`config.mk`:
```
export PLATFORM = asap7
export DESIGN_NAME = fifo_rd_stream_flat
export DESIGN_NICKNAME = d
export VERILOG_FILES = /design/src/rtl/fifo_rd_stream_if.sv /design/src/rtl/fifo_rd_stream.sv /design/src/flat_wrapper.sv
export SDC_FILE = /design/constraint.sdc
export NUM_CORES = 1
export LEC_CHECK = 0
export ABC_AREA = 1
export ABC_CLOCK_PERIOD_IN_PS = 410
export BUFFER_PORTS_ARGS = -buffer_cell BUFx2_ASAP7_75t_R
export CAP_MARGIN = 40
export CORE_MARGIN = 1
export CORE_UTILIZATION = 60
export CORNER = TC
export CTS_CLUSTER_SIZE = 25
export DETAILED_ROUTE_END_ITERATION = 8
export GPL_TIMING_DRIVEN = 0
export HOLD_SLACK_MARGIN = 2.0
export PLACE_DENSITY_LB_ADDON = 0.3
export SLEW_MARGIN = 20
export SYNTH_ARGS = -nofsm -noshare
export SYNTH_HDL_FRONTEND = slang
export SYNTH_SLANG_ARGS = --single-unit
```
`constraint.sdc`:
```
# times in ps, capacitances in fF
create_clock -name rd_clk -period 410 [get_ports rd_clk]
set_input_delay 41 -clock rd_clk [delete_from_list [all_inputs] [get_ports rd_clk]]
set_output_delay 41 -clock rd_clk [all_outputs]
set_load 0.5 [all_outputs]
```
`src/rtl/fifo_rd_stream_if.sv`:
```
// FIFO read port plus output stream; master = fifo_rd_stream, slave = FIFO/consumer side.
// Latency and backpressure behaviour are owned by fifo_rd_stream; this file only groups the wires.
// Stream side is valid/ready: m_data/m_valid hold while m_ready is low.
interface fifo_rd_stream_if #(
  parameter int DATA_WIDTH = 8
);
  logic                  en;
  logic                  empty;
  logic [DATA_WIDTH-1:0] rd_data;
  logic                  rd_enb;
  logic [DATA_WIDTH-1:0] m_data;
  logic                  m_valid;
  logic                  m_ready;

  modport master (
    input  en, empty, rd_data, m_ready,
    output rd_enb, m_data, m_valid
  );

  modport slave (
    output en, empty, rd_data, m_ready,
    input  rd_enb, m_data, m_valid
  );
endinterface

```
`src/rtl/fifo_rd_stream.sv`:
```
// Converts a 1-cycle-latency FIFO read port into a valid/ready stream through a 2-entry skid buffer.
// Latency: word visible on m_valid/m_data one cycle after the FIFO returns it (rd_enb + 2 edges).
// Backpressure: credit check on rd_enb keeps buffered + in-flight words <= 2; output holds while m_ready=0.
module fifo_rd_stream #(
  parameter int DATA_WIDTH = 8
) (
  input  logic             rd_clk,
  input  logic             rstn,
  fifo_rd_stream_if.master bus,
  output logic [15:0]      word_cnt,
  output logic             busy
);

  typedef enum logic [1:0] {IDLE, RUN, STALL} state_t;

  state_t                state_q, state_d;
  logic [DATA_WIDTH-1:0] head_q, head_d;
  logic [DATA_WIDTH-1:0] tail_q, tail_d;
  logic [1:0]            count_q, count_d;
  logic                  inflight_q, inflight_d;
  logic [15:0]           word_cnt_q, word_cnt_d;
  logic                  run_q;
  logic                  pop;
  logic                  rd_enb;
  logic [1:0]            credit_used;

  assign pop         = (count_q != 2'd0) && bus.m_ready;
  assign credit_used = count_q + {1'b0, inflight_q} - {1'b0, pop};
  // run_q holds off reads until the first edge after reset release
  assign rd_enb      = run_q && bus.en && !bus.empty && (credit_used < 2'd2);

  always_comb begin
    head_d     = head_q;
    tail_d     = tail_q;
    count_d    = count_q;
    inflight_d = rd_enb;
    word_cnt_d = word_cnt_q + 16'(pop);
    case ({inflight_q, pop})
      2'b10: begin
        if (count_q == 2'd0) head_d = bus.rd_data;
        else                 tail_d = bus.rd_data;
        count_d = count_q + 2'd1;
      end
      2'b01: begin
        head_d  = tail_q;
        count_d = count_q - 2'd1;
      end
      2'b11: begin
        if (count_q == 2'd1) begin
          head_d = bus.rd_data;
        end else begin
          head_d = tail_q;
          tail_d = bus.rd_data;
        end
      end
      default: ;
    endcase
  end

  always_comb begin
    state_d = state_q;
    case (state_q)
      IDLE:    if (rd_enb) state_d = RUN;
      RUN: begin
        if (count_d == 2'd2)                    state_d = STALL;
        else if (count_d == 2'd0 && !inflight_d) state_d = IDLE;
      end
      STALL:   if (pop) state_d = RUN;
      default: state_d = IDLE;
    endcase
  end

  always_ff @(posedge rd_clk or negedge rstn) begin
    if (!rstn) begin
      state_q    <= IDLE;
      head_q     <= '0;
      tail_q     <= '0;
      count_q    <= 2'd0;
      inflight_q <= 1'b0;
      word_cnt_q <= 16'd0;
      run_q      <= 1'b0;
    end else begin
      state_q    <= state_d;
      head_q     <= head_d;
      tail_q     <= tail_d;
      count_q    <= count_d;
      inflight_q <= inflight_d;
      word_cnt_q <= word_cnt_d;
      run_q      <= 1'b1;
    end
  end

  assign bus.rd_enb  = rd_enb;
  assign bus.m_valid = (count_q != 2'd0);
  assign bus.m_data  = head_q;
  assign word_cnt    = word_cnt_q;
  assign busy        = (state_q != IDLE);

endmodule

```
`src/flat_wrapper.sv`:
```
// flat-port wrapper written by rule: the top's interface ports become plain ports
module fifo_rd_stream_flat 
#(
  parameter int DATA_WIDTH = 8
)
  (rd_clk, rstn, word_cnt, busy, bus_en, bus_empty, bus_rd_data, bus_m_ready, bus_rd_enb, bus_m_data, bus_m_valid);
  fifo_rd_stream_if #(.DATA_WIDTH(DATA_WIDTH)) bus_i ();
  input  logic rd_clk;
  input  logic rstn;
  output logic [15:0] word_cnt;
  output logic busy;
  input wire logic [$bits(bus_i.en)-1:0] bus_en;
  input wire logic [$bits(bus_i.empty)-1:0] bus_empty;
  input wire logic [$bits(bus_i.rd_data)-1:0] bus_rd_data;
  input wire logic [$bits(bus_i.m_ready)-1:0] bus_m_ready;
  output wire logic [$bits(bus_i.rd_enb)-1:0] bus_rd_enb;
  output wire logic [$bits(bus_i.m_data)-1:0] bus_m_data;
  output wire logic [$bits(bus_i.m_valid)-1:0] bus_m_valid;
  assign bus_i.en = bus_en;
  assign bus_i.empty = bus_empty;
  assign bus_i.rd_data = bus_rd_data;
  assign bus_i.m_ready = bus_m_ready;
  assign bus_rd_enb = bus_i.rd_enb;
  assign bus_m_data = bus_i.m_data;
  assign bus_m_valid = bus_i.m_valid;
  fifo_rd_stream #(.DATA_WIDTH(DATA_WIDTH)) u_core (.rd_clk(rd_clk), .rstn(rstn), .bus(bus_i), .word_cnt(word_cnt), .busy(busy));
endmodule
```
==> impl_metrics.toml, run 1 <==
[sta]
fmax_ghz = 2.96
rsz0062_at_grt = "no"
fin_tns_setup_ps = 0
slew_headroom_pct = 48.2
drv_slew = 0
setup_viol = 0
holdWs_ps = 12.1
period_share_pct = 82.5
worst_slew_pin_slew_ps = 166
final.min_clock_period_ps = 338
finClkSkew_ps = 4.89
hold_violations = 0

[floorplan]
die-area_um2 = 82.8
die_height_um = 9.10
start_util_pct = 61.0
rows = 26
io_pins = 40
die_w_um = 9.10
core_um2 = 49.7

[clocking]
htree_levels = 2
cts_made_buffers = 5
cts.sinks = 38
cts_resized = 0
hold_buffers = 0
post-cts-setup-buffers = 0
clk_latency_ps = 52
cts-root-buf = "BUFx2"
cts_buffer_depth = 2
cts.clk_slew.worst_paths_ps = 31
cts_tree = "built"

[synthesis]
synth.distinct_cells = 25
ys_seq_elements = 38
synth_area_per_cell_um2 = 0.143
synth_xor_area_share_pct = 7.42
synth-seq-area-share_pct = 47.6
yosysWarnings = 1
syn_area_um2 = 30.3
synth_compound_area_share_pct = 14.1
synth_comb_area_leader = "simple AND/OR/NAND/NOR gates"
synthSimpleGateAreaFrac_pct = 21.9
yosys.area_share.adder_pct = 0
syn_inst = 211

[global_route]
globalRouteOverflowTotal = 0
grt_pass1_wl_um = 784
grt_max_degree = 39
grt_usage_pct = 7.64
grt_pass1_vias = 1880

[layout]
syn_to_final_growth_pct = 21.6
n_fill_cell = 285
final_cells = 347
drive_above_1_share_pct = 28.5
fin_nets = 308
fin_util_pct = 74.1
antenna_cells = 0
fin_area_um2 = 36.8

[worst_setup_path]
crit_required_ps = 369
critPathMaxFanout = 8
max_stage_delay_ps = 91
worstPathCellList = "NOR2x2 -> OAI21x1 -> AOI21x1 -> NOR3x2 -> BUFx2"
path_class = "reg -> out"
critPathLaunchType = "flip-flop"
cp_num_buf_inv = 1
worst-path-stages = 5
r2r_cells = 5
cp.arrival_ps = 297
end_kind = "primary output"
crit_slowest_cell = "DFFASRHQNx1"
crit_family = "flip-flops"

[drt]
routed_via_density = 5.53
dr_wl_m4_um = 51
wl_m2_um = 162
ant_nets = 0
drc = 0
drtPass1Iterations = 4
routed_wl_um = 460
drt_iter0_markers = 34
m3_length_um = 228
vias = 1918
wl_per_cell_um = 1.33

[run_status]
status = "finished clean"

[power]
p_sw_share_pct = 34.6
pwr-share-clk_pct = 15.3
net-switching-power_mw = 0.112
pwr_density_cell_nw_per_um2 = 8800
p_int_mw = 0.212
p_leak_nw = 24.9
peakVddDrop_mv = 1.82
seqPwrFrac_pct = 49.1
comb_power_share_pct = 35.6

[job]
maxCapViolations = 0

[place]
dp.cells = 340
placed_cell_area_um2 = 36.3
io_buffers = 39
dp.final_hpwl_um = 364
gp_congestion = 0.533

[min_path]
hold_path_class = "in -> async"
[cell usage after synthesis]
master        n  area, um^2
OR3x1         4       0.350
NOR2x2        1       0.146
NOR3x2        1       0.292
AND2x2        3       0.262
NOR2x1       21        1.84
BUFx4f        1       0.117
AO21x1       11       0.962
NOR3x1        3       0.481
AOI21x1       2       0.233
DFFASRHQNx1  38        14.4
AOI22x1       8        1.17
OA21x2        9       0.919
BUFx2         2       0.146
NAND2x1      19        1.66
INVx2         4       0.233
INVx1        50        2.19
AOI211x1      1       0.175
AND3x1        4       0.350
TIEHIx1       1      0.0437
OA211x2       1       0.117
NAND3x2       1       0.292
NAND3x1       5       0.802
NAND2x2       1       0.146
OAI21x1       6       0.700
XOR2x2       14        2.25
[flip-flops by register name, summed over array words and instances (netlist names)]
signal,flops
u_core.state_q,2
u_core.run_q,1
u_core.count_q,2
u_core.bus.m_data,8
u_core.word_cnt,16
u_core.tail_q,8
u_core.inflight_q,1
[cell type report]
type                    instances  area (um^2)  area share (%)
clock buffers                   7        0.510            1.39
well taps                      52         1.52            4.12
multi-input cells             115         13.1            35.7
repair buffers                 39         2.84            7.73
plain buffers                   3        0.262           0.713
inverters                      54         2.42            6.58
flip-flops and latches         38         14.4            39.1
tie cells                      39         1.71            4.64
[cell usage in the layout, fill, tap and decap left out, types with 2 or more instances in the layout]
cell type     n
DFFASRHQNx1  38
BUFx2        48
OR3x1         4
NAND3x1       5
AND2x2        3
INVx2         4
AO21x1       11
OAI21x1       6
INVx1        50
AOI21x1       2
AOI22x1       8
NOR2x1       21
TIEHIx1      39
NOR3x1        3
NAND2x1      19
OA21x2        9
AND3x1        4
XOR2x2       14
[final timing paths]
path | from | to | slack, ps
max | u_core.count_q[0] | bus_rd_enb | 72
min | rstn | u_core.tail_q[6] | 12
max reg2reg | u_core.count_q[0] | u_core.word_cnt[15] | 134
min reg2reg | u_core.bus.m_data[2] | u_core.bus.m_data[2] | 57
max in group asynchronous | rstn | u_core.count_q[0] | 359
min in group rd_clk | bus_rd_data[6] | u_core.tail_q[6] | 23
[metal layers]
layer	track usage (%)	share of wire, %	up-vias
M1	-	-	767
M2	16.2	35	1024
M3	15.0	50	101
M4	3.70	11	26
M5	2.63	3.9	0
M6	0	0	0
M7	0	0	-
[power by group through the flow]
| stage | sequential [mW] | clock (mW) | combinational (mW) |
|---|---|---|---|
| after floorplan | 0.160 | 0 | 0.0827 |
| after global placement | 0.162 | 0 | 0.114 |
| after detailed placement | 0.162 | 0 | 0.116 |
| after CTS | 0.159 | 0.0507 | 0.116 |
| after global routing | 0.161 | 0.0534 | 0.123 |
| final | 0.159 | 0.0495 | 0.115 |
[per-stage QoR]
step	power (mW)	setup slack, ps
global placement	0.276	132
finish	0.324	71.7
global route	0.337	53.5
CTS	0.326	67.7
floorplan	0.242	155
detailed placement	0.279	130
[cells by family after synthesis]
family	Yosys count
simple gates	63
buf+inv	57
compound gates	38
flops	38
xor+xnor	14
other cells	1
Note: power is estimated with default switching activity, not from simulation.
==> inputs of run 2 (changes only) <==
- ABC_AREA: 1 -> 0
- ABC_CLOCK_PERIOD_IN_PS: 410 -> 350
- CORE_UTILIZATION: 60 -> 56
- clock period: 410 -> 350 ps (I/O delays scaled with it)
==> run 2 against run 1 <==
  * Combinational power rose by 9.6%
  * Core utilization fell by 1.3 points
  * Worst setup slack got worse by 27 ps
  * Clock skew rose by 1.0 ps
  * Clock power rose by 58%
  * Design area fell by 0.20%
  * Sequential power rose by 18%
  * Count of clock-buffer cells in the layout did not move
  * Largest cell class unchanged
==> impl_metrics.toml, run 2 <==
[power]
net-switching-power_mw = 0.120
p_int_mw = 0.271
comb_power_share_pct = 32.2
p_sw_share_pct = 30.7
peakVddDrop_mv = 2.69
totalPowerFinal_mw = 0.392
seqPwrFrac_pct = 47.8
pwr-share-clk_pct = 20.0
pwr_density_cell_nw_per_um2 = 10700
p_leak_nw = 23.6

[place]
gp_congestion = 0.524
placed_cell_area_um2 = 35.3
post-place-ws_ps = 87.1
dp.final_hpwl_um = 332
io_buffers = 39
dp.cells = 318

[layout]
syn_to_final_growth_pct = 25.4
final_common_cell = "BUFx2"
fin_util_pct = 72.8
drive_above_1_share_pct = 36.5
fin_nets = 295
largest_reg_flops = 16
final_cells = 334
fin_area_um2 = 36.7
final_cell_mix = "BUFx2, TIEHIx1, DFFASRHQNx1, INVx1, NOR2x1"
antenna_cells = 0

[global_route]
grt_pass1_wl_um = 758
grt_pass1_vias = 1826
grt_max_degree = 39
globalRouteOverflowTotal = 0
grt_usage_pct = 6.79

[worst_setup_path]
end_kind = "primary output"
path_class = "reg -> out"
r2r_cells = 5
worstPathCellList = "BUFx6f -> OR4x1 -> OA211x2 -> BUFx6f -> NOR2x2 -> BUFx2"
cp.arrival_ps = 270
critPathMaxFanout = 8
critPathLaunchType = "flip-flop"
max_stage_delay_ps = 67
cp_num_buf_inv = 3
reg2reg_to = "u_core.word_cnt[12]"
crit_slowest_cell = "DFFASRHQNx1"
r2r_start = "u_core.word_cnt[1]"
crit_family = "flip-flops"
crit_required_ps = 315
cpMostUsedCell = "BUFx6f"
reg2reg_slack_ps = 84

[synthesis]
synthTopCellsByCount = "DFFASRHQNx1, INVx1, NOR2x1"
synth_most_common_cell = "DFFASRHQNx1"
yosysWarnings = 1
synth_area_leaders = "DFFASRHQNx1, OA31x2, NOR2x1"
dominantRegCellSynth = "DFFASRHQNx1"
yosys.area_share.adder_pct = 0
ys_seq_elements = 38
synth_compound_area_share_pct = 14.4
syn_area_um2 = 29.3
yosys.area.top_type = "DFFASRHQNx1"
synth-seq-area-share_pct = 49.2
synthSimpleGateAreaFrac_pct = 20.6
synth_comb_area_leader = "simple AND/OR/NAND/NOR gates"
async_reset_ff_share_pct = 100
syn_inst = 189
synth_area_per_cell_um2 = 0.155
synth_xor_area_share_pct = 7.37
synth.distinct_cells = 29
synth_top_area_share_pct = 49.2

[clocking]
cts-root-buf = "BUFx2"
htree_levels = 2
cts.sinks = 38
cts_resized = 0
cts_tree = "built"
post-cts-setup-buffers = 0
hold_buffers = 9
cts.clk_slew.worst_paths_ps = 35
cts_made_buffers = 5
clk_latency_ps = 52
cts_buffer_depth = 2

[drt]
drc = 0
wl_per_cell_um = 1.32
ant_nets = 0
routed_via_density = 5.51
vias = 1839
routed_wl_um = 440
drt_iter0_markers = 28
drtPass1Iterations = 3

[floorplan]
die-area_um2 = 85.2
start_util_pct = 58.1
io_pins = 40
die_height_um = 9.23
die_w_um = 9.23
core_um2 = 50.4
rows = 26

[job]
maxCapViolations = 0

[run_status]
status = "finished clean"

[sta]
fin_ws_ps = 45.2
drv_slew = 0
hold_violations = 0
final.min_clock_period_ps = 305
setup_viol = 0
holdWs_ps = 9.88
finClkSkew_ps = 5.92
slew_headroom_pct = 48.1
fin_tns_setup_ps = 0
period_share_pct = 87.1
rsz0062_at_grt = "no"
fmax_ghz = 3.28
worst_slew_pin_slew_ps = 166

[min_path]
min_path_cells = 4
min-delay-start = "bus_en"
hold_path_class = "in -> reg"
min_to = "u_core.inflight_q"
-- run 2: cell count changes in the layout (fill, tap and decap cells not counted), moves of 5 or more --
| cell | change |
|---|---|
| INVx1 | -19 |
| XOR2x2 | -14 |
| AND2x2 | +9 |
| AOI22x1 | -8 |
| OA31x2 | +8 |
| XNOR2x2 | +8 |
| NAND2x1 | -7 |
| BUFx2 | +6 |
| OA21x2 | -6 |
| OR3x1 | +6 |
| OR4x1 | +6 |
| NAND3x1 | -5 |
| XNOR2x1 | +5 |
-- run 2: layout make-up --
class                      instances  area, um^2
sequential                        38        14.4
fill                             289        13.7
multi-input combinational        109        12.4
timing repair buffer              48        3.50
tie                               39        1.71
tap                               52        1.52
inverter                          32        1.43
buffer                             9        1.01
clock buffer                       7       0.773
-- run 2: how the worst max path moves through the flow --
| stage | from | to | slack, ps | cells after the start |
|---|---|---|---|---|
| 6_report | u_core.count_q[0] | bus_rd_enb | 45 | 6 |
| 5_1_grt | u_core.count_q[0] | bus_rd_enb | 33 | 6 |
| 4_1_cts | u_core.count_q[0] | bus_rd_enb | 43 | 6 |
| 3_5_place_dp | u_core.word_cnt[4] | u_core.word_cnt[14] | 87 | 4 |
| 2_1_floorplan | u_core.word_cnt[4] | u_core.word_cnt[14] | 96 | 4 |
| 3_3_place_gp | u_core.word_cnt[4] | u_core.word_cnt[14] | 88 | 4 |
-- run 2: logic make-up (layout without fill, tap and decap cells) --
family	count (synthesis)	after routing
buf+inv	41	96
xor+xnor	13	13
compound gates	30	30
simple gates	66	66
other cells	1	39
flops	38	38
-- run 2: per-layer routing --
layer  vias up  wire length, um  GRT usage (%)
M1         737                -              -
M2         995              164           14.2
M3          82              213           13.3
M4          25               37           2.85
M5           0               24           3.03
M6           0                0              0
M7           -                0              0
-- run 2: power groups by stage --
stage	Clock, mW	Sequential (mW)	Combinational (mW)
after floorplan	0	0.188	0.0898
after global placement	0	0.191	0.124
after detailed placement	0	0.191	0.126
after CTS	0.0796	0.188	0.128
after global routing	0.0827	0.190	0.134
final	0.0782	0.187	0.126
-- run 2: worst register-to-register path: cells and delay by family, from the launching register on --
family,cells,stage delay [ps]
buf+inv,1,32
simple gates,3,114
xor+xnor,1,29
flops,1,75
==> inputs of run 3 (changes only) <==
- REMOVE_ABC_BUFFERS: not set -> 1
==> run 3 against run 2 <==
  * Final cell count fell by 2.4%
  * Count of clock-buffer cells in the layout rose by 1
  * Register-to-register slack got worse by 43 ps
  * Fmax fell by 1.5%
  * Critical path depth fell by 2
  * Worst setup slack got worse by 4.6 ps
  * Total power fell by 1.0%
  * Critical path type is now reg -> reg
  * Highest routed layer unchanged
==> impl_metrics.toml, run 3 (synthesis gave the netlist of run 2 again) <==
[floorplan]
die_w_um = 9.23
io_pins = 40
rows = 26
die_height_um = 9.23
core_um2 = 50.4
die-area_um2 = 85.2
start_util_pct = 58.1

[layout]
syn_to_final_growth_pct = 22.2
n_fill_cell = 272
final_cell_mix = "BUFx2, TIEHIx1, DFFASRHQNx1, INVx1, NOR2x1"
fin_util_pct = 70.9
final_common_cell = "BUFx2"
drive_above_1_share_pct = 34.7
multi_input_area_um2 = 12.4
largest_reg_flops = 16
fin_area_um2 = 35.8
fin_nets = 286
final_cells = 326
seqCellArea_um2 = 14.4
antenna_cells = 0

[drt]
drc = 0
vias = 1791
routed_wl_um = 423
wl_per_cell_um = 1.30
drtPass1Iterations = 2
drt_iter0_markers = 33
ant_nets = 0
routed_via_density = 5.49

[sta]
period_share_pct = 88.4
slew_headroom_pct = 46.9
rsz0062_at_grt = "no"
fin_ws_ps = 40.6
hold_violations = 0
fin_tns_setup_ps = 0
finClkSkew_ps = 3.41
fmax_ghz = 3.23
drv_slew = 0
worst_slew_pin_slew_ps = 170
setup_viol = 0
final.min_clock_period_ps = 309

[clocking]
post-cts-setup-buffers = 0
cts_made_buffers = 5
cts_resized = 0
clk_latency_ps = 52
cts_tree = "built"
cts.sinks = 38
cts-root-buf = "BUFx2"
cts.clk_slew.worst_paths_ps = 33
cts_buffer_depth = 2
htree_levels = 2
hold_buffers = 8

[place]
dp.cells = 309
gp_congestion = 0.515
placed_cell_area_um2 = 34.3
io_buffers = 39
dp.final_hpwl_um = 309
post-place-ws_ps = 43.7

[global_route]
grt_max_degree = 39
gr-usage-m4_pct = 3.04
grt_use_m2_pct = 13.8
top_usage_layer = "M2"
grt_pass1_vias = 1710
globalRouteOverflowTotal = 0
grt_usage_pct = 6.55
m3_usage_pct = 12.2
grt_pass1_wl_um = 722

[worst_setup_path]
path_class = "reg -> reg"
critPathMaxFanout = 16
crit_required_ps = 385
critPathLaunchType = "flip-flop"
crit_path_start = "u_core.count_q[1]"
r2r_start = "u_core.count_q[1]"
crit_slowest_cell = "DFFASRHQNx1"
worstPathCellList = "AND2x4 -> INVx3 -> AO21x1 -> OA31x2"
cp.arrival_ps = 345
max_stage_delay_ps = 93
end_kind = "flip-flop"

[power]
peakVddDrop_mv = 2.37
pwr_density_cell_nw_per_um2 = 10800
p_leak_nw = 21.5

[job]
maxCapViolations = 0

[min_path]
hold_path_class = "in -> async"

[run_status]
status = "finished clean"
==> run 3: area by class of cell <==
cell class	instances	share of cell area, %
tie	39	4.77
tap	52	4.24
timing repair buffer	48	9.78
sequential	38	40.3
inverter	32	4.00
multi-input combinational	109	34.7
clock buffer	8	2.28
==> run 3: path summary, 6_finish.rpt <==
check                                            end  slack, ps  cells after the start
worst min register to register    u_core.word_cnt[9]         62                      1
worst min-delay path              u_core.word_cnt[6]          6                      1
worst max-delay path            u_core.bus.m_data[6]         41                      4
min in group rd_clk                u_core.inflight_q         12                      4
max in group asynchronous           u_core.tail_q[6]        304                      1
worst max register to register  u_core.bus.m_data[6]         41                      4
==> run 3: layer usage <==
layer	wire, um	share of wire, %
M2	159	38
M7	0	0
M3	201	48
M6	0	0
M4	36	8.5
M5	26	6.1
==> run 3: power by group <==
part | switching [mW] | internal (mW)
registers | 0.0303 | 0.158
clock network | 0.0400 | 0.0387
logic | 0.0490 | 0.0712
total | 0.119 | 0.268
==> run 3: per-stage QoR <==
stage / hold WS, ps / power [mW]
finish: 5.60 / 0.388
global route: 9.91 / 0.402
CTS: 3.80 / 0.390
detailed placement: 61.7 / 0.312
global placement: 61.9 / 0.310
floorplan: 13.8 / 0.274
==> run 3: worst max-delay path, delay by kind of cell (launching register included) <==
kind,cells,cell delay [ps]
AOI/OAI and AO/OA,2,144
buffers and inverters,1,11
DFF,1,93
and+or+nand+nor,1,39
